File: config.mk
export PLATFORM = ihp-sg13g2
export DESIGN_NAME = seven_seg_scanner
export DESIGN_NICKNAME = d
export VERILOG_FILES = /design/src/rtl/seven_seg_scanner.sv
export SDC_FILE = /design/constraint.sdc
export NUM_CORES = 1
export LEC_CHECK = 0
export CORE_ASPECT_RATIO = 0.75
export CORE_MARGIN = 25
export CORE_UTILIZATION = 53
export CTS_CLUSTER_SIZE = 7
export DETAILED_ROUTE_END_ITERATION = 7
export DONT_BUFFER_PORTS = 1
export GPL_TIMING_DRIVEN = 0
export HOLD_SLACK_MARGIN = 0.12
export PLACE_DENSITY = 0.78
export REMOVE_ABC_BUFFERS = 1
export SYNTH_ARGS = -nofsm -noshare
export SYNTH_HDL_FRONTEND = slang
export SYNTH_SLANG_ARGS = --single-unit
File: constraint.sdc
create_clock -name clk -period 1.2 [get_ports clk]
set_input_delay 0.18 -clock clk [delete_from_list [all_inputs] [get_ports clk]]
set_output_delay 0.18 -clock clk [all_outputs]
set_load 0.05 [all_outputs]
File: src/rtl/seven_seg_scanner.sv
// Four-digit multiplexed common-anode 7-segment scanner with per-frame digit
// snapshot, programmable inter-digit blanking and leading-zero suppression.
module seven_seg_scanner #(
  parameter int REFRESH_DIV  = 100000,
  parameter int BLANK_CYCLES = 1000
) (
  input  logic       clk,
  input  logic       rst,
  input  logic [3:0] digit3,
  input  logic [3:0] digit2,
  input  logic [3:0] digit1,
  input  logic [3:0] digit0,
  input  logic [3:0] dp_en,
  input  logic       lzb,
  output logic [3:0] an,
  output logic [6:0] seg,
  output logic       dp,
  output logic       frame_start
);

  localparam int CNT_W = (REFRESH_DIV > 1) ? $clog2(REFRESH_DIV) : 1;
  localparam logic [CNT_W-1:0] CNT_LAST  = CNT_W'(REFRESH_DIV - 1);
  localparam logic [CNT_W-1:0] BLANK_END = CNT_W'(BLANK_CYCLES);

  logic [CNT_W-1:0] cnt_q, cnt_d;
  logic [1:0]       idx_q, idx_d;
  logic [3:0]       snap3_q, snap3_d;
  logic [3:0]       snap2_q, snap2_d;
  logic [3:0]       snap1_q, snap1_d;
  logic [3:0]       snap0_q, snap0_d;
  logic [3:0]       snap_dp_q, snap_dp_d;
  logic             snap_lzb_q, snap_lzb_d;
  logic [3:0]       an_q, an_d;
  logic [6:0]       seg_q, seg_d;
  logic             dp_q, dp_d;
  logic             frame_start_q, frame_start_d;

  logic             wrap;
  logic             snap_edge;
  logic             blank;
  logic [3:0]       cur_digit;

  function automatic logic [6:0] decode(input logic [3:0] d);
    logic [6:0] s;
    case (d)
      4'd0:    s = 7'b1000000;
      4'd1:    s = 7'b1111001;
      4'd2:    s = 7'b0100100;
      4'd3:    s = 7'b0110000;
      4'd4:    s = 7'b0011001;
      4'd5:    s = 7'b0010010;
      4'd6:    s = 7'b0000010;
      4'd7:    s = 7'b1111000;
      4'd8:    s = 7'b0000000;
      4'd9:    s = 7'b0010000;
      default: s = 7'b0111111;
    endcase
    return s;
  endfunction

  // Pin levels are computed from the current state and registered, so the
  // pins lag (idx, cnt, snapshot) by one cycle.
  always_comb begin
    wrap          = (cnt_q == CNT_LAST);
    cnt_d         = wrap ? '0 : cnt_q + 1'b1;
    idx_d         = wrap ? idx_q + 2'd1 : idx_q;
    snap_edge     = wrap && (idx_q == 2'd3);
    frame_start_d = snap_edge;

    snap3_d    = snap_edge ? digit3 : snap3_q;
    snap2_d    = snap_edge ? digit2 : snap2_q;
    snap1_d    = snap_edge ? digit1 : snap1_q;
    snap0_d    = snap_edge ? digit0 : snap0_q;
    snap_dp_d  = snap_edge ? dp_en  : snap_dp_q;
    snap_lzb_d = snap_edge ? lzb    : snap_lzb_q;

    case (idx_q)
      2'd0:    cur_digit = snap0_q;
      2'd1:    cur_digit = snap1_q;
      2'd2:    cur_digit = snap2_q;
      default: cur_digit = snap3_q;
    endcase

    // A suppressed leading zero keeps slot 3 at blank levels for the whole slot.
    blank = (cnt_q < BLANK_END) ||
            ((idx_q == 2'd3) && snap_lzb_q && (snap3_q == 4'd0));

    an_d  = blank ? 4'b1111 : ~(4'b0001 << idx_q);
    seg_d = blank ? 7'b1111111 : decode(cur_digit);
    dp_d  = blank ? 1'b1 : ~snap_dp_q[idx_q];
  end

  always_ff @(posedge clk) begin
    if (rst) begin
      cnt_q         <= '0;
      idx_q         <= 2'd0;
      snap3_q       <= 4'd0;
      snap2_q       <= 4'd0;
      snap1_q       <= 4'd0;
      snap0_q       <= 4'd0;
      snap_dp_q     <= 4'd0;
      snap_lzb_q    <= 1'b0;
      an_q          <= 4'b1111;
      seg_q         <= 7'b1111111;
      dp_q          <= 1'b1;
      frame_start_q <= 1'b0;
    end else begin
      cnt_q         <= cnt_d;
      idx_q         <= idx_d;
      snap3_q       <= snap3_d;
      snap2_q       <= snap2_d;
      snap1_q       <= snap1_d;
      snap0_q       <= snap0_d;
      snap_dp_q     <= snap_dp_d;
      snap_lzb_q    <= snap_lzb_d;
      an_q          <= an_d;
      seg_q         <= seg_d;
      dp_q          <= dp_d;
      frame_start_q <= frame_start_d;
    end
  end

  assign an          = an_q;
  assign seg         = seg_q;
  assign dp          = dp_q;
  assign frame_start = frame_start_q;

endmodule

File: ihp-sg13g2_excerpts/config.mk
# From ihp-sg13g2/config.mk (excerpt)
# A value set with ?= is a default, which the design's own settings replace.
export DONT_USE_CELLS += \
sg13g2_lgcp_1 \
sg13g2_sighold \
sg13g2_slgcp_1 \
sg13g2_dfrbp_2
export IO_PLACER_V ?= Metal2
export IO_PLACER_H ?= Metal3
export MIN_ROUTING_LAYER    ?= Metal2
export MAX_ROUTING_LAYER    ?= Metal5
File: ihp-sg13g2_excerpts/tech.lef
# From ihp-sg13g2/lef/sg13g2_tech.lef (excerpt)
LAYER Metal2
  TYPE ROUTING ;
  DIRECTION VERTICAL ;
  PITCH 0.48 ;
  WIDTH 0.20 ;
END Metal2
LAYER Metal3
  TYPE ROUTING ;
  DIRECTION HORIZONTAL ;
  PITCH 0.42 ;
  WIDTH 0.20 ;
END Metal3
LAYER Metal4
  TYPE ROUTING ;
  DIRECTION VERTICAL ;
  PITCH 0.48 ;
  WIDTH 0.20 ;
END Metal4
LAYER Metal5
  TYPE ROUTING ;
  DIRECTION HORIZONTAL ;
  PITCH 0.42 ;
  WIDTH 0.20 ;
END Metal5
# From ihp-sg13g2/lef/sg13g2_stdcell.lef (excerpt)
SITE CoreSite
  CLASS CORE ;
  SIZE 0.48 BY 3.78 ;
END CoreSite
File: ihp-sg13g2_excerpts/setRC.tcl
# From ihp-sg13g2/setRC.tcl (excerpt)
# kohm/um and pF/um, for estimates until the routed wires are extracted.
set_layer_rc -layer Metal2 -resistance 2.53519E-03 -capacitance 1.69121E-04
set_layer_rc -layer Metal3 -resistance 1.54329E-03 -capacitance 1.82832E-04
set_layer_rc -layer Metal4 -resistance 6.31424E-04 -capacitance 1.66454E-04
set_layer_rc -layer Metal5 -resistance 6.84051E-04 -capacitance 8.57431E-05
set_wire_rc -signal -resistance 2.07259E-03 -capacitance 1.73072E-04
set_wire_rc -clock -resistance 2.48603E-03 -capacitance 1.44812E-04
File: ihp-sg13g2_excerpts/cells.lib
/* An excerpt, not the whole library; the values are those that the flow read. It holds, for a
   selection of cell families, the type with the most instances after synthesis (run 1). It also
   covers part of the worst setup path after layout (run 1). Some of that path's arcs have their
   delay table, in full. Everything else is left out. */
/* ihp-sg13g2/lib/sg13g2_stdcell_typ_1p20V_25C.lib */
library (sg13g2_stdcell_typ_1p20V_25C) {
  delay_model : table_lookup;
  capacitive_load_unit (1,pf);
  leakage_power_unit : "1pW";
  time_unit : "1ns";
  voltage_unit : "1V";
  nom_temperature : 25;
  nom_voltage : 1.2;
  operating_conditions (sg13g2_stdcell_typ_1p20V_25C) {
    process : 1;
    temperature : 25;
    voltage : 1.2;
  }
  lu_table_template (TIMING_DELAY_7x7ds1) {
    variable_1 : input_net_transition;
    variable_2 : total_output_net_capacitance;
  }
  cell (sg13g2_a21o_1) {
    area : 12.7008;
    cell_leakage_power : 158.296;
    pin (X) {
      direction : "output";
      function : "((A1*A2)+B1)";
    }
    pin (A1) {
      direction : "input";
      capacitance : 0.00271758;
      rise_capacitance : 0.00270998;
      fall_capacitance : 0.00272519;
    }
    pin (A2) {
      direction : "input";
      capacitance : 0.00280734;
      rise_capacitance : 0.00285139;
      fall_capacitance : 0.00276328;
    }
    pin (B1) {
      direction : "input";
      capacitance : 0.00263163;
      rise_capacitance : 0.00269596;
      fall_capacitance : 0.00256731;
    }
  }
  cell (sg13g2_and2_1) {
    area : 9.072;
    cell_leakage_power : 137.61;
    pin (X) {
      direction : "output";
      function : "(A*B)";
    }
    pin (A) {
      direction : "input";
      capacitance : 0.00254256;
      rise_capacitance : 0.00254437;
      fall_capacitance : 0.00254074;
    }
    pin (B) {
      direction : "input";
      capacitance : 0.00253612;
      rise_capacitance : 0.0025895;
      fall_capacitance : 0.00248274;
    }
  }
  cell (sg13g2_buf_16) {
    area : 45.36;
    pin (X) {
      direction : "output";
      function : "A";
      timing () {
        related_pin : "A";
        timing_sense : positive_unate;
        timing_type : combinational;
        cell_fall (TIMING_DELAY_7x7ds1) {
          index_1 ("0.0186, 0.0966, 0.174, 0.3294, 0.6408, 1.263, 2.5074");
          index_2 ("0.001, 0.3744, 0.624, 1.0368, 1.728, 2.88, 4.8");
          values ( \
            "0.0631229, 0.12956, 0.165312, 0.223308, 0.320019, 0.480939, 0.749005", \
            "0.100157, 0.167888, 0.203552, 0.261638, 0.358405, 0.519348, 0.78702", \
            "0.124746, 0.194519, 0.230303, 0.288416, 0.385101, 0.546034, 0.813954", \
            "0.160312, 0.234926, 0.270804, 0.328902, 0.425571, 0.586231, 0.854067", \
            "0.208986, 0.292811, 0.329244, 0.386726, 0.482565, 0.643289, 0.910704", \
            "0.26891, 0.367907, 0.406347, 0.464199, 0.560185, 0.719694, 0.985989", \
            "0.346639, 0.465055, 0.50836, 0.569306, 0.66554, 0.826143, 1.0922" \
          );
        }
      }
    }
    pin (A) {
      direction : "input";
      capacitance : 0.0170499;
      rise_capacitance : 0.0173358;
      fall_capacitance : 0.016764;
    }
  }
  cell (sg13g2_dfrbpq_1) {
    area : 48.9888;
    cell_leakage_power : 510.516;
    pin (Q) {
      direction : "output";
      function : "IQ";
    }
    pin (CLK) {
      direction : "input";
      capacitance : 0.00276968;
      rise_capacitance : 0.00296935;
      fall_capacitance : 0.00253673;
    }
    pin (D) {
      direction : "input";
      capacitance : 0.00141962;
      rise_capacitance : 0.00140953;
      fall_capacitance : 0.00142972;
    }
    pin (RESET_B) {
      direction : "input";
      capacitance : 0.00508666;
      rise_capacitance : 0.00509659;
      fall_capacitance : 0.00507838;
    }
    ff (IQ,IQN) {
      clear : "RESET_B'";
      clocked_on : "CLK";
      next_state : "D";
    }
  }
  cell (sg13g2_nand2_1) {
    area : 7.2576;
    cell_leakage_power : 81.2456;
    pin (Y) {
      direction : "output";
      function : "!(A*B)";
    }
    pin (A) {
      direction : "input";
      capacitance : 0.00288593;
      rise_capacitance : 0.00292764;
      fall_capacitance : 0.00284422;
    }
    pin (B) {
      direction : "input";
      capacitance : 0.00297812;
      rise_capacitance : 0.00309603;
      fall_capacitance : 0.0028602;
    }
  }
  cell (sg13g2_nor2_1) {
    area : 7.2576;
    cell_leakage_power : 82.9235;
    pin (Y) {
      direction : "output";
      function : "!(A+B)";
    }
    pin (A) {
      direction : "input";
      capacitance : 0.00304068;
      rise_capacitance : 0.00301218;
      fall_capacitance : 0.00306918;
    }
    pin (B) {
      direction : "input";
      capacitance : 0.00291906;
      rise_capacitance : 0.00299277;
      fall_capacitance : 0.00284534;
    }
  }
  cell (sg13g2_or4_1) {
    area : 14.5152;
    pin (X) {
      direction : "output";
      function : "(A+B+C+D)";
      timing () {
        related_pin : "B";
        timing_sense : positive_unate;
        timing_type : combinational;
        cell_fall (TIMING_DELAY_7x7ds1) {
          index_1 ("0.0186, 0.0966, 0.174, 0.3294, 0.6408, 1.263, 2.5074");
          index_2 ("0.001, 0.0234, 0.039, 0.0648, 0.108, 0.18, 0.3");
          values ( \
            "0.181325, 0.268258, 0.309495, 0.371542, 0.469797, 0.630878, 0.897487", \
            "0.207851, 0.294941, 0.336359, 0.39829, 0.496781, 0.65741, 0.924235", \
            "0.227657, 0.315357, 0.35701, 0.419156, 0.517663, 0.678368, 0.945088", \
            "0.258387, 0.349032, 0.391333, 0.45422, 0.553224, 0.714335, 0.981001", \
            "0.302247, 0.398725, 0.442148, 0.507058, 0.606433, 0.768389, 1.03559", \
            "0.357029, 0.466293, 0.512459, 0.57855, 0.680087, 0.842298, 1.10993", \
            "0.432133, 0.563084, 0.615348, 0.686853, 0.790873, 0.955316, 1.22272" \
          );
        }
      }
    }
    pin (A) {
      direction : "input";
      capacitance : 0.00258785;
      rise_capacitance : 0.00260102;
      fall_capacitance : 0.00257468;
    }
    pin (B) {
      direction : "input";
      capacitance : 0.00249715;
      rise_capacitance : 0.00253225;
      fall_capacitance : 0.00246206;
    }
    pin (C) {
      direction : "input";
      capacitance : 0.00246439;
      rise_capacitance : 0.00251537;
      fall_capacitance : 0.00241342;
    }
    pin (D) {
      direction : "input";
      capacitance : 0.00238229;
      rise_capacitance : 0.00248657;
      fall_capacitance : 0.00227801;
    }
  }
}
# Word level (Yosys, flattened, before mapping)
# Memory sizes are Yosys's and may differ from the RTL's. A register that Yosys moved wholly into a read port is not among the register bits.
# Cells that the tools add are included.
# word_totals
reg_bits	46
latch_bits	0
ramBits	0
romBits	112
in_bits	23
output_inout_bits	13
memories	1
# classes
add_sub_neg	2
n_mul	0
div_mod_pow	0
order_cmp	2
n_eq_ne	4
n_shift	1
muxes	3
bitwise_logic	2
reduce_logical	8
# mem_list
name	depth	word_bits	read_ports	rd_clocked_by_memory_dff	wr	line	rtl
(no name shown)	16	7	1	1	0	45	case (d)
# ops
op	count
17-bit by 1-bit adder with 17-bit output (second input constant)	1
17-bit == test (second input constant)	1
17-bit by 10-bit less-than comparator with 1-bit output (second input constant)	1
4-bit one-hot mux with 3 select lines	1
2-bit == test (second input constant)	2
4-bit logical NOT	1
4-bit inverter	1
2-bit OR reduction	2
1-bit by 2-bit << shifter with 4-bit output (first input constant)	1
1-bit logical AND	3
2-bit by 3-bit less-than comparator with 1-bit output (second input constant)	1
2-bit by 1-bit adder with 2-bit output (second input constant)	1
1-bit binary-select mux with 2-bit select	1
2-bit by 1-bit == test with 1-bit output (second input constant)	1
2-bit logical NOT	1
1-bit logical OR	1
1-bit 2-to-1 mux	1
1-bit inverter	1

# Longest topological paths before layout
# Gate-level depths: netlist (run 1).
# depth
depth_word	5
mapped_depth	8

# Worst setup path after synthesis (run 1)
# Ideal clock, no wire load.
# synth_path
kind	reg-to-reg
from	reg cnt_q[3]
to	reg snap0_q[0]
setup_ps	117
t_arrival_ps	1113
slack_ps	-29
stages_incl_launch_ff	7
n_path_buf	1
period_less_slack_ps	1229
path_cell_list	dfrbpq_1 and4_1 nand3_1 nor4_2 buf_8 and2_1 a21o_1
# synth_via
elab_chain_len	2
# synth_rtl
element	line	rtl
from (decl)	25	logic [CNT_W-1:0] cnt_q, cnt_d;
from (signal assigned)	108	cnt_q <= cnt_d;
17-bit == test	64	wrap = (cnt_q == CNT_LAST);
1-bit logical AND	67	snap_edge = wrap && (idx_q == 2'd3);
to (signal assigned)	113	snap0_q <= snap0_d;
to (decl)	30	logic [3:0] snap0_q, snap0_d;
# No other way between the ends.
# A chain may end at the register's enable or synchronous reset.

# Worst setup path in the final report (run 1)
# layout_path
from	reg cnt_q[11]
to	reg snap1_q[3]
# layout_via
elab_chain_len	2
# layout_rtl
element	line	rtl
17-bit == test	64	
1-bit logical AND	67	
to (signal assigned)	112	snap1_q <= snap1_d;
to (decl)	29	logic [3:0] snap1_q, snap1_d;
# No other way between the ends.

# Cells and area after synthesis (run 1), for the excerpt's cell types
# synth_cell_usage
cell_type	count	total_area_um2
dfrbpq_1	53	2596.4
nor2_1	27	196.0
a21o_1	23	292.1
and2_1	21	190.5
nand2_1	12	87.1
or4_1	2	29.0
types not in the excerpt (24)	96	1181.1
total	234	4572.3

# Cell delays on the worst setup path of the routed design (run 1)
# Extracted parasitics: loads include the wires, and delays are computed at the effective capacitance, not at the whole load.
# layout_launch
kind	reg-to-reg
launch_clk_at_ns	0.2330
# layout_arcs
cell_type	pins	edge_in_out	input_wire_delay_ns	in_slew_ns	load_cap_pF	cell_delay_ns
dfrbpq_2	CLK to Q	rise to fall	0.0000	0.0495	0.0109	0.1951
or4_1	B to X	fall to fall	0.0001	0.0302	0.0100	0.2202
or4_1	D to X	fall to fall	0.0001	0.0628	0.0177	0.2201
nor4_2	A to Y	fall to rise	0.0001	0.0912	0.0175	0.2340
nor2_2	B to Y	rise to fall	0.0003	0.2137	0.0146	0.0945
buf_8	A to X	fall to fall	0.0001	0.0665	0.0588	0.1058
buf_16	A to X	fall to fall	0.0010	0.0375	0.0344	0.0780
a21o_1	A2 to X	fall to fall	0.0003	0.0228	0.0048	0.1130
# layout_capture
t_arrival_ns	1.4959
required_ns	1.3216
slack_ns	-0.1743

==> metrics.txt, run 1 <==
outcome finished with violations; failing checks negative setup slack; post-synthesis cell area 4570 um^2; #FFs+latches synth 53; sequential cell area fraction in the yosys report 0.568; Top Ports 36; IO buf count 0; DP Area 4900 um^2; class of the worst hold path in2reg; PnR worst setup slack -174 ps; WL final 8.54 mm; r2r endpoint snap1_q[3]$_SDFFE_PP0P_; Via-to-Cell Ratio 5.52; Synth Instances 234; diode count 0; Critical Path RT 1320 ps; most used cell, CP or4_1; die width 157 um; RSZ-0062 raised after global routing true; Final Skew 5.18 ps; vias 1975; max_slew headroom 0.909; largest net degree at the start of global routing 9; CP peak stage delay 230 ps; DIE AREA 20500 um^2; WHS 176 ps; WP buf/inv 2; dpl hpwl 5.41 mm; Syn. warnings 1; Cell Chain, Critical Path or4_1 -> or4_1 -> nor4_2 -> nor2_2 -> buf_8 -> buf_16 -> a21o_1; DRC Markers 0; Clock Pin Slew Worst Setup and Hold Paths 50 ps; list of most frequent post-synthesis cells dfrbpq_1 (53), nor2_1 (27), a21o_1 (23), and2_1 (21), nand2_1 (12); share of cells above drive strength 1 0.151; Non-Filler Instances 358; placed cells 288; Simple-Gate Fraction of Synth Area 0.195; GPL Wtd Cong 0.511; Worst Max-Slew Pin Slew 228 ps; top-count cell post-synth dfrbpq_1; mux contribution to synthesized area 0.0417; min Tclk post-route 1370 ps; initial antenna violation count 0; tap cells 0; maximum root-to-sink buffer count 2; Compound-Gate Fraction of Synth Area 0.0932; largest family of logic cells by synthesized area simple AND/OR/NAND/NOR gates; Worst Hold End seg[4]$_SDFF_PP1_; CP max stage cell nor4_2; CP top delay family simple AND/OR/NAND/NOR gates; first-pass GRT wire length 12.4 mm; Worst IR Drop VDD 4.61 mV; CTS root buf buf_4; register area 2620 um^2; most used flip-flop cell after synthesis dfrbpq_1; Unique masters post-synth 30; share of the synthesized area in the top cell type 0.568; Setup violations, final 23; pwr/cell area 521 nW/um^2; static leakage 177 nW; initial core utilization 0.568; total CTS buffers 9; Filler cells 311; total grt overflow 0; Tot GR Track Use 0.0534; fin nets 380; Slew Viols, Final 0; Worst Path Max Fanout 8; CTS tree built; core area 8060 um^2; CP startpoint kind flop; final worst path period share 1.15; 1st-iter DRT viols 163; number of hold violations in the final report 0; R2R Path Start cnt_q[11]$_SDFF_PP0_; WL/cell 23.9 um; DRT antenna net count 0; crit path kind reg2reg; H-tree Lvls 3; post-route cell area 5960 um^2; HP Start rst; Pre-antenna DRT Iters 4; clock sink count 53; Final Util 0.740; Max Cap Viol 0; post-synthesis xor/xnor area fraction 0.0571; area growth from synthesis to layout 30.4%; Worst Hold Path Cells 3; Setup crit end kind flop; pins over their fanout limit 0; vias in the first global route 1918; Die H 130 um; flop-to-flop setup slack -170 ps; Synth Area per Inst 19.5 um^2; Yosys top cell by area dfrbpq_1; Rows 20; R2R cell count 7; top post-synthesis cells by area dfrbpq_1 (57%), a21o_1 (6.4%), nor2_1 (4.3%), mux4_1 (4.2%), and2_1 (4.2%); clock latency on the worst-skew pair 230 ps; area of the multi-input gates 1810 um^2; worst endpoint data arrival time 1500 ps; Max Clk Rate 728 MHz
power breakdown:
part / switching (mW) / internal [mW]
Combinational: 0.0522 / 0.0686
Clock: 0.365 / 0.284
Sequential: 0.00231 / 2.33
Total: 0.420 / 2.69
layout by cell type (no fill, tap or decap):
master / n
a21o_1: 23
a21oi_1: 6
a21oi_2: 1
a22oi_1: 1
and2_1: 21
and4_1: 1
buf_1: 27
buf_16: 1
buf_2: 7
buf_4: 16
buf_8: 8
dfrbpq_1: 41
dfrbpq_2: 12
dlygate4sd3_1: 22
inv_1: 12
mux4_1: 5
nand2_1: 11
nand2_2: 1
nand2b_1: 4
nand3_1: 10
nand3b_1: 1
nand4_1: 5
nor2_1: 26
nor2_2: 1
nor2b_1: 2
nor3_1: 4
nor3_2: 1
nor4_1: 1
nor4_2: 4
o21ai_1: 6
or2_1: 1
or2_2: 2
or3_1: 1
or4_1: 2
tiehi: 53
xnor2_1: 9
xor2_1: 9
worst max path at each step:
| stage | start | to | slack [ps] | cells after the start |
|---|---|---|---|---|
| floorplan | cnt_q[3]$_SDFF_PP0_ | snap0_q[0]$_SDFFE_PP0P_ | -190 | 5 |
| finish | cnt_q[11]$_SDFF_PP0_ | snap1_q[3]$_SDFFE_PP0P_ | -170 | 7 |
| detailed placement | cnt_q[0]$_SDFF_PP0_ | snap1_q[3]$_SDFFE_PP0P_ | -400 | 7 |
| CTS | cnt_q[11]$_SDFF_PP0_ | snap1_q[3]$_SDFFE_PP0P_ | -130 | 7 |
| global route | cnt_q[0]$_SDFF_PP0_ | snap3_q[1]$_SDFFE_PP0P_ | -230 | 9 |
| global placement | idx_q[0]$_SDFFE_PP0P_ | snap1_q[2]$_SDFFE_PP0P_ | -600 | 5 |
worst register-to-register path, stage by stage, from the launching register on:
cell	delay [ps]
dfrbpq_2	200
or4_1	220
or4_1	220
nor4_2	230
nor2_2	90
buf_8	110
buf_16	80
a21o_1	110
what timing repair did:
action | in CTS | in global routing
endpoints found under the hold margin | 25 | 0
pin swaps | 20 | 18
hold buffers | 22 | 0
gates resized for setup | 41 | 16
setup endpoints to repair | 48 | 47
setup buffers | 41 | 13
logic make-up (layout without fill, tap and decap cells):
kind of cell,Yosys count,count (layout)
buf+inv,21,93
compound gates,37,37
mux,5,5
simple gates,99,99
other cells,1,53
xor+xnor,18,18
flops,53,53
per-stage QoR:
stage               TNS [ps]  power (mW)  setup slack, ps
finish                 -3210        3.11             -174
global route           -6550        3.19             -234
CTS                    -2080        3.12             -125
detailed placement    -12950        2.41             -401
global placement      -16550        2.40             -599
floorplan              -4190        2.40             -195
layer usage:
layer   track usage  routed length (um)  vias to the layer above
Metal1            -                   -                     1034
Metal4      0.00108                 247                        0
Metal3       0.0864                3660                       57
Metal5            0                   0                        -
Metal2        0.130                4630                      884
state kept, by name, indices dropped and copies added (netlist names):
register	count
an	4
cnt_q	17
dp	1
frame_start	1
idx_q	2
seg	7
snap0_q	4
snap1_q	4
snap2_q	4
snap3_q	4
snap_dp_q	4
snap_lzb_q	1
final cells by class:
cell class	count	area share
tie cells	53	0.0645
repair buffers	72	0.160
inverters	9	0.00822
clock inverters	3	0.00274
multi-input cells	159	0.303
flip-flops and latches	53	0.439
clock buffers	9	0.0219
Power figures use the tool's default switching activity.
==> run 2, diff against run 1 <==
--- a/config.mk
+++ b/config.mk
@@ -7,13 +7,13 @@
 export LEC_CHECK = 0
 export CORE_ASPECT_RATIO = 0.75
 export CORE_MARGIN = 25
-export CORE_UTILIZATION = 53
+export CORE_UTILIZATION = 40
 export CTS_CLUSTER_SIZE = 7
 export DETAILED_ROUTE_END_ITERATION = 7
 export DONT_BUFFER_PORTS = 1
 export GPL_TIMING_DRIVEN = 0
 export HOLD_SLACK_MARGIN = 0.12
-export PLACE_DENSITY = 0.78
+export PLACE_DENSITY = 0.57
 export REMOVE_ABC_BUFFERS = 1
 export SYNTH_ARGS = -nofsm -noshare
 export SYNTH_HDL_FRONTEND = slang
==> metrics.txt, run 2 (synthesis gave the netlist of run 1 again) <==
Total Neg Setup Slack -1670 ps (+1540 ps); core area 11100 um^2 (+38%); Clock Pin Slew Worst Setup and Hold Paths 50 ps (about the same); Setup crit end kind flop; CP startpoint kind flop; DRT antenna net count 0 (unchanged); Metal2 WL 4.20 mm (-9.2%); Die H 143 um (+9.3%); Rows 24 (+20%); number of hold violations in the final report 0 (unchanged); Worst Max-Slew Pin Slew 224 ps (-3.67 ps); CTS root buf buf_4; pins over their fanout limit 0 (unchanged); area growth from synthesis to layout 35.0%; Max Cap Viol 0 (unchanged); GPL Wtd Cong 0.490 (-4.2%); initial core utilization 0.410 (-0.157); clock latency on the worst-skew pair 240 ps (about the same); pwr/cell area 505 nW/um^2 (-3.1%); IO buf count 0 (unchanged); clock sink count 53 (unchanged); PnR worst setup slack -94.8 ps (+79.5 ps); Top Ports 36 (unchanged); vias 1884 (-4.6%); most common cell after layout, fill and taps aside tiehi; share of cells above drive strength 1 0.179 (+0.0285); Max Clk Rate 772 MHz (+6.1%); static leakage 349 nW (+98%); dpl hpwl 5.38 mm (-0.54%); Worst IR Drop VDD 4.87 mV (+5.4%); Tot GR Track Use 0.0442 (-0.00921); placed cells 288 (unchanged); area of the multi-input gates 1870 um^2 (+3.5%); outcome finished with violations; Pre-antenna DRT Iters 4 (unchanged); diode count 0 (unchanged); register name with the most flops cnt_q; class of the worst hold path in2reg; worst slack, placed -377 ps (+23.7 ps); CTS tree built; maximum root-to-sink buffer count 2 (unchanged); worst endpoint data arrival time 1410 ps (-90 ps); total CTS buffers 9 (unchanged); failing checks negative setup slack; fin nets 390 (+2.6%); routed wl Metal3 3.59 mm (-1.9%); first-pass GRT wire length 12.5 mm (+0.87%); Worst Path Max Fanout 8 (unchanged); WL final 7.93 mm (-7.2%); Non-Filler Instances 368 (+2.8%); crit path kind reg2reg; vias in the first global route 2045 (+6.6%); final worst path period share 1.08 (-0.0662); commonest non-fill, non-tap cells in the layout tiehi (53), dfrbpq_1 (43), buf_1 (39); max_slew headroom 0.911 (+0.00146); largest net degree at the start of global routing 9 (unchanged); 1st-iter DRT viols 89 (-45%); RSZ-0062 raised after global routing true; Slew Viols, Final 0 (unchanged); tap cells 0 (unchanged); register area 2610 um^2 (-0.14%); WL/cell 21.5 um (-9.7%); min Tclk post-route 1290 ps (-79.5 ps); DIE AREA 24700 um^2 (+21%); die width 173 um (+10%); WHS 183 ps (+7.54 ps); Largest register FFs 17 (unchanged); Final Skew 6.73 ps (+1.55 ps); Filler cells 604 (+94%); Total Power 3.12 mW (+0.40%); routed wire length on Metal4 132 um (-47%); total grt overflow 0 (unchanged); DRC Markers 0 (unchanged); Setup violations, final 21 (-8.7%); H-tree Lvls 3 (unchanged); initial antenna violation count 0 (unchanged); Critical Path RT 1320 ps (about the same); Via-to-Cell Ratio 5.12 (-7.2%)
==> run 2: cell types whose count changed in the layout (fill, tap and decap cells not counted), moves of 3 or more <==
cell and delta:
buf_8 +3, nor2_1 -14, nor2_2 +14, buf_1 +12, buf_4 -6
==> run 2: what timing repair did <==
action | CTS | global route
hold buffers | 22 | 0
setup endpoints to repair | 48 | 48
gates resized for setup | 45 | 33
pin swaps | 29 | 26
endpoints found under the hold margin | 25 | 0
setup buffers | 41 | 14
==> run 2: cell type report <==
cell class	instances	area share
tie	53	0.0623
inverter	9	0.00793
timing repair buffer	82	0.179
sequential	53	0.423
clock buffer	9	0.0212
multi-input combinational	159	0.303
clock inverter	3	0.00264
==> run 2: report_power, final <==
| group | switching [mW] | internal (mW) |
|---|---|---|
| Combinational | 0.0529 | 0.0750 |
| Clock | 0.370 | 0.284 |
| Sequential | 0.00333 | 2.33 |
| Total | 0.426 | 2.69 |
==> run 2: worst max-delay path, cell delays in order, from the launching register on <==
cell,delay [ps]
dfrbpq_2,190
or4_1,220
or4_1,240
nor4_2,150
buf_8,130
buf_8,80
and2_1,90
a21o_1,70
==> run 2: worst paths after layout <==
kind                           startpoint                      end  slack (ps)  depth (start not counted)
setup reg to reg     cnt_q[11]$_SDFF_PP0_  snap2_q[3]$_SDFFE_PP0P_         -90                          7
setup / recovery     cnt_q[11]$_SDFF_PP0_  snap2_q[3]$_SDFFE_PP0P_         -90                          7
hold reg to reg   snap2_q[0]$_SDFFE_PP0P_  snap2_q[0]$_SDFFE_PP0P_         310                          1
hold / removal                        rst         an[1]$_SDFF_PP1_         180                          2
==> run 2: stage by stage <==
stage          utilization  area [um^2]
6_report             0.554         6170
5_1_grt              0.554         6170
4_1_cts              0.529         5900
3_5_place_dp         0.440         4900
3_3_place_gp         0.431         4800
2_1_floorplan            -         4800
==> run 2: routing by layer <==
layer   GRT usage  vias up  share of wire
Metal1          -     1059              -
Metal3     0.0749       28           0.45
Metal4          0        0          0.017
Metal2      0.106      797           0.53
Metal5          0        -              0
==> run 3, diff against run 2 <==
--- a/config.mk
+++ b/config.mk
@@ -5,6 +5,7 @@
 export SDC_FILE = /design/constraint.sdc
 export NUM_CORES = 1
 export LEC_CHECK = 0
+export ABC_AREA = 1
 export CORE_ASPECT_RATIO = 0.75
 export CORE_MARGIN = 25
 export CORE_UTILIZATION = 40
==> metrics.txt, run 3 <==
outcome finished with violations; failing checks negative setup slack; Metal2 WL 4.14 mm (-1.5%); tap cells 0 (unchanged); share of cells above drive strength 1 0.188 (+0.00909); Pre-antenna DRT Iters 4 (unchanged); Rows 23 (-4.2%); min Tclk post-route 1270 ps (-26.2 ps); die width 171 um (-1.4%); post-route cell area 5870 um^2 (-5.0%); CTS tree built; DRT antenna net count 0 (unchanged); pins over their fanout limit 0 (unchanged); Total Neg Setup Slack -999 ps (+669 ps); number of hold violations in the final report 0 (unchanged); Top Ports 36 (unchanged); sequential cell area fraction in the yosys report 0.591 (+0.0230); routed wire length on Metal4 34 um (-74%); GPL Wtd Cong 0.495 (+1.1%); Worst Path Max Fanout 8 (unchanged); top post-synthesis cells by area dfrbpq_1 (59%), a21oi_1 (5.4%), inv_1 (5.3%), o21ai_1 (5.2%), nor2_1 (5.1%); dpl hpwl 5.80 mm (+7.9%); 1st-iter DRT viols 82 (-7.9%); IO buf count 0 (unchanged); largest net degree at the start of global routing 9 (unchanged); Worst IR Drop VDD 8.79 mV (+81%); Via-to-Cell Ratio 5.15 (+0.51%); total grt overflow 0 (unchanged); #FFs+latches synth 53 (unchanged); static leakage 318 nW (-9.1%); clock latency on the worst-skew pair 240 ps (about the same); worst slack, placed -333 ps (+44.6 ps); Clock Pin Slew Worst Setup and Hold Paths 50 ps (about the same); placed cells 328 (+14%); initial antenna violation count 0 (unchanged); Worst Max-Slew Pin Slew 238 ps (+13.6 ps); class of the worst hold path in2reg; list of most frequent post-synthesis cells dfrbpq_1 (53), inv_1 (43), nor2_1 (31), a21oi_1 (26), nand2_1 (26); H-tree Lvls 3 (unchanged); worst endpoint data arrival time 1390 ps (-20 ps); Filler cells 574 (-5.0%); WL/cell 20.6 um (-4.4%); max_slew headroom 0.905 (-0.00540); most common cell after layout, fill and taps aside tiehi; core area 10500 um^2 (-6.0%); most used flip-flop cell after synthesis dfrbpq_1; routed wl Metal3 4.02 mm (+12%); vias in the first global route 2111 (+3.2%); Critical Path RT 1320 ps (about the same); RSZ-0062 raised after global routing true; total CTS buffers 9 (unchanged); WHS 269 ps (+86.2 ps); DRC Markers 0 (unchanged); final worst path period share 1.06 (-0.0218); WL final 8.19 mm (+3.3%); Setup crit end kind flop; area growth from synthesis to layout 33.5%; fin nets 420 (+7.7%); Max Cap Viol 0 (unchanged); diode count 0 (unchanged); Synth Area per Inst 16.2 um^2 (-17%); share of the synthesized area in the top cell type 0.591 (+0.0230); commonest non-fill, non-tap cells in the layout tiehi (53), dfrbpq_1 (42), inv_1 (36); first-pass GRT wire length 12.7 mm (+1.1%); crit path kind reg2reg; Yosys top cell by area dfrbpq_1; post-synthesis cell area 4390 um^2 (-3.9%); initial core utilization 0.420 (+0.00938); DP Area 4800 um^2 (-2.0%); pwr/cell area 528 nW/um^2 (+4.5%); Unique masters post-synth 22 (-27%); DIE AREA 24100 um^2 (-2.7%); Total Power 3.10 mW (-0.64%); register name with the most flops cnt_q; Largest register FFs 17 (unchanged); PnR worst setup slack -68.6 ps (+26.2 ps); Slew Viols, Final 0 (unchanged); Tot GR Track Use 0.0467 (+0.00255); Max Clk Rate 788 MHz (+2.1%); Syn. warnings 1 (unchanged); Final Skew 6.81 ps (+0.0859 ps); maximum root-to-sink buffer count 2 (unchanged); top-count cell post-synth dfrbpq_1; vias 2048 (+8.7%); Non-Filler Instances 398 (+8.2%); CP startpoint kind flop; Die H 141 um (-1.3%); CTS root buf buf_4; Synth Instances 272 (+16%); clock sink count 53 (unchanged); Setup violations, final 24 (+14%); top sig layer Metal4; Final Util 0.560 (+0.00632)
## run 3: cell types whose count changed after synthesis, moves of 14 or more
| cell | change |
|---|---|
| nand2_1 | +14 |
| nor3_1 | +14 |
| inv_1 | +34 |
| a21o_1 | -21 |
| and2_1 | -21 |
| o21ai_1 | +19 |
| a21oi_1 | +20 |
## run 3: worst paths after layout
path | startpoint | to | slack (ps) | cells past startpoint
hold reg to reg | cnt_q[6]$_SDFF_PP0_ | cnt_q[6]$_SDFF_PP0_ | 290 | 1
setup reg to reg | cnt_q[1]$_SDFF_PP0_ | snap3_q[0]$_SDFFE_PP0P_ | -70 | 11
hold / removal | rst | snap1_q[3]$_SDFFE_PP0P_ | 270 | 4
setup / recovery | cnt_q[1]$_SDFF_PP0_ | snap3_q[0]$_SDFFE_PP0P_ | -70 | 11
## run 3: logic make-up after synthesis
logic type      count (synthesis)  synth area share
flops                          53             0.591
compound gates                 60             0.129
buf+inv                        53            0.0698
other cells                     1           0.00165
xor+xnor                        2           0.00661
simple gates                  103             0.202
## run 3: where the power goes
part / switching [mW] / internal, mW
clock network: 0.377 / 0.284
registers: 0.00250 / 2.33
logic: 0.0524 / 0.0514
total: 0.432 / 2.67
## run 3: per-layer routing
layer	vias up	GRT usage
Metal2	899	0.110
Metal4	0	0
Metal1	1135	-
Metal3	14	0.0802
Metal5	-	0
## run 3: cell type report
type / count / area [um^2] / area share
tie: 53 / 385 / 0.0656
clock buffer: 9 / 131 / 0.0223
timing repair buffer: 70 / 889 / 0.152
clock inverter: 3 / 16.3 / 0.00278
multi-input combinational: 165 / 1560 / 0.266
inverter: 45 / 270 / 0.0461
sequential: 53 / 2620 / 0.446
## run 3: worst max-delay path: stages, from the launching register on
cell and delay (ps):
dfrbpq_2 200, nand2_2 70, nor3_2 120, buf_2 120, nand2_2 50, inv_2 40
nand4_1 130, buf_2 130, buf_4 80, buf_8 80, o21ai_1 90, a21oi_1 40
## run 3: what timing repair did
action,in CTS,in global routing
pin swaps,10,16
hold buffers,23,1
gates resized for setup,37,26
setup buffers,23,18
setup endpoints to repair,43,49
endpoints found under the hold margin,29,6
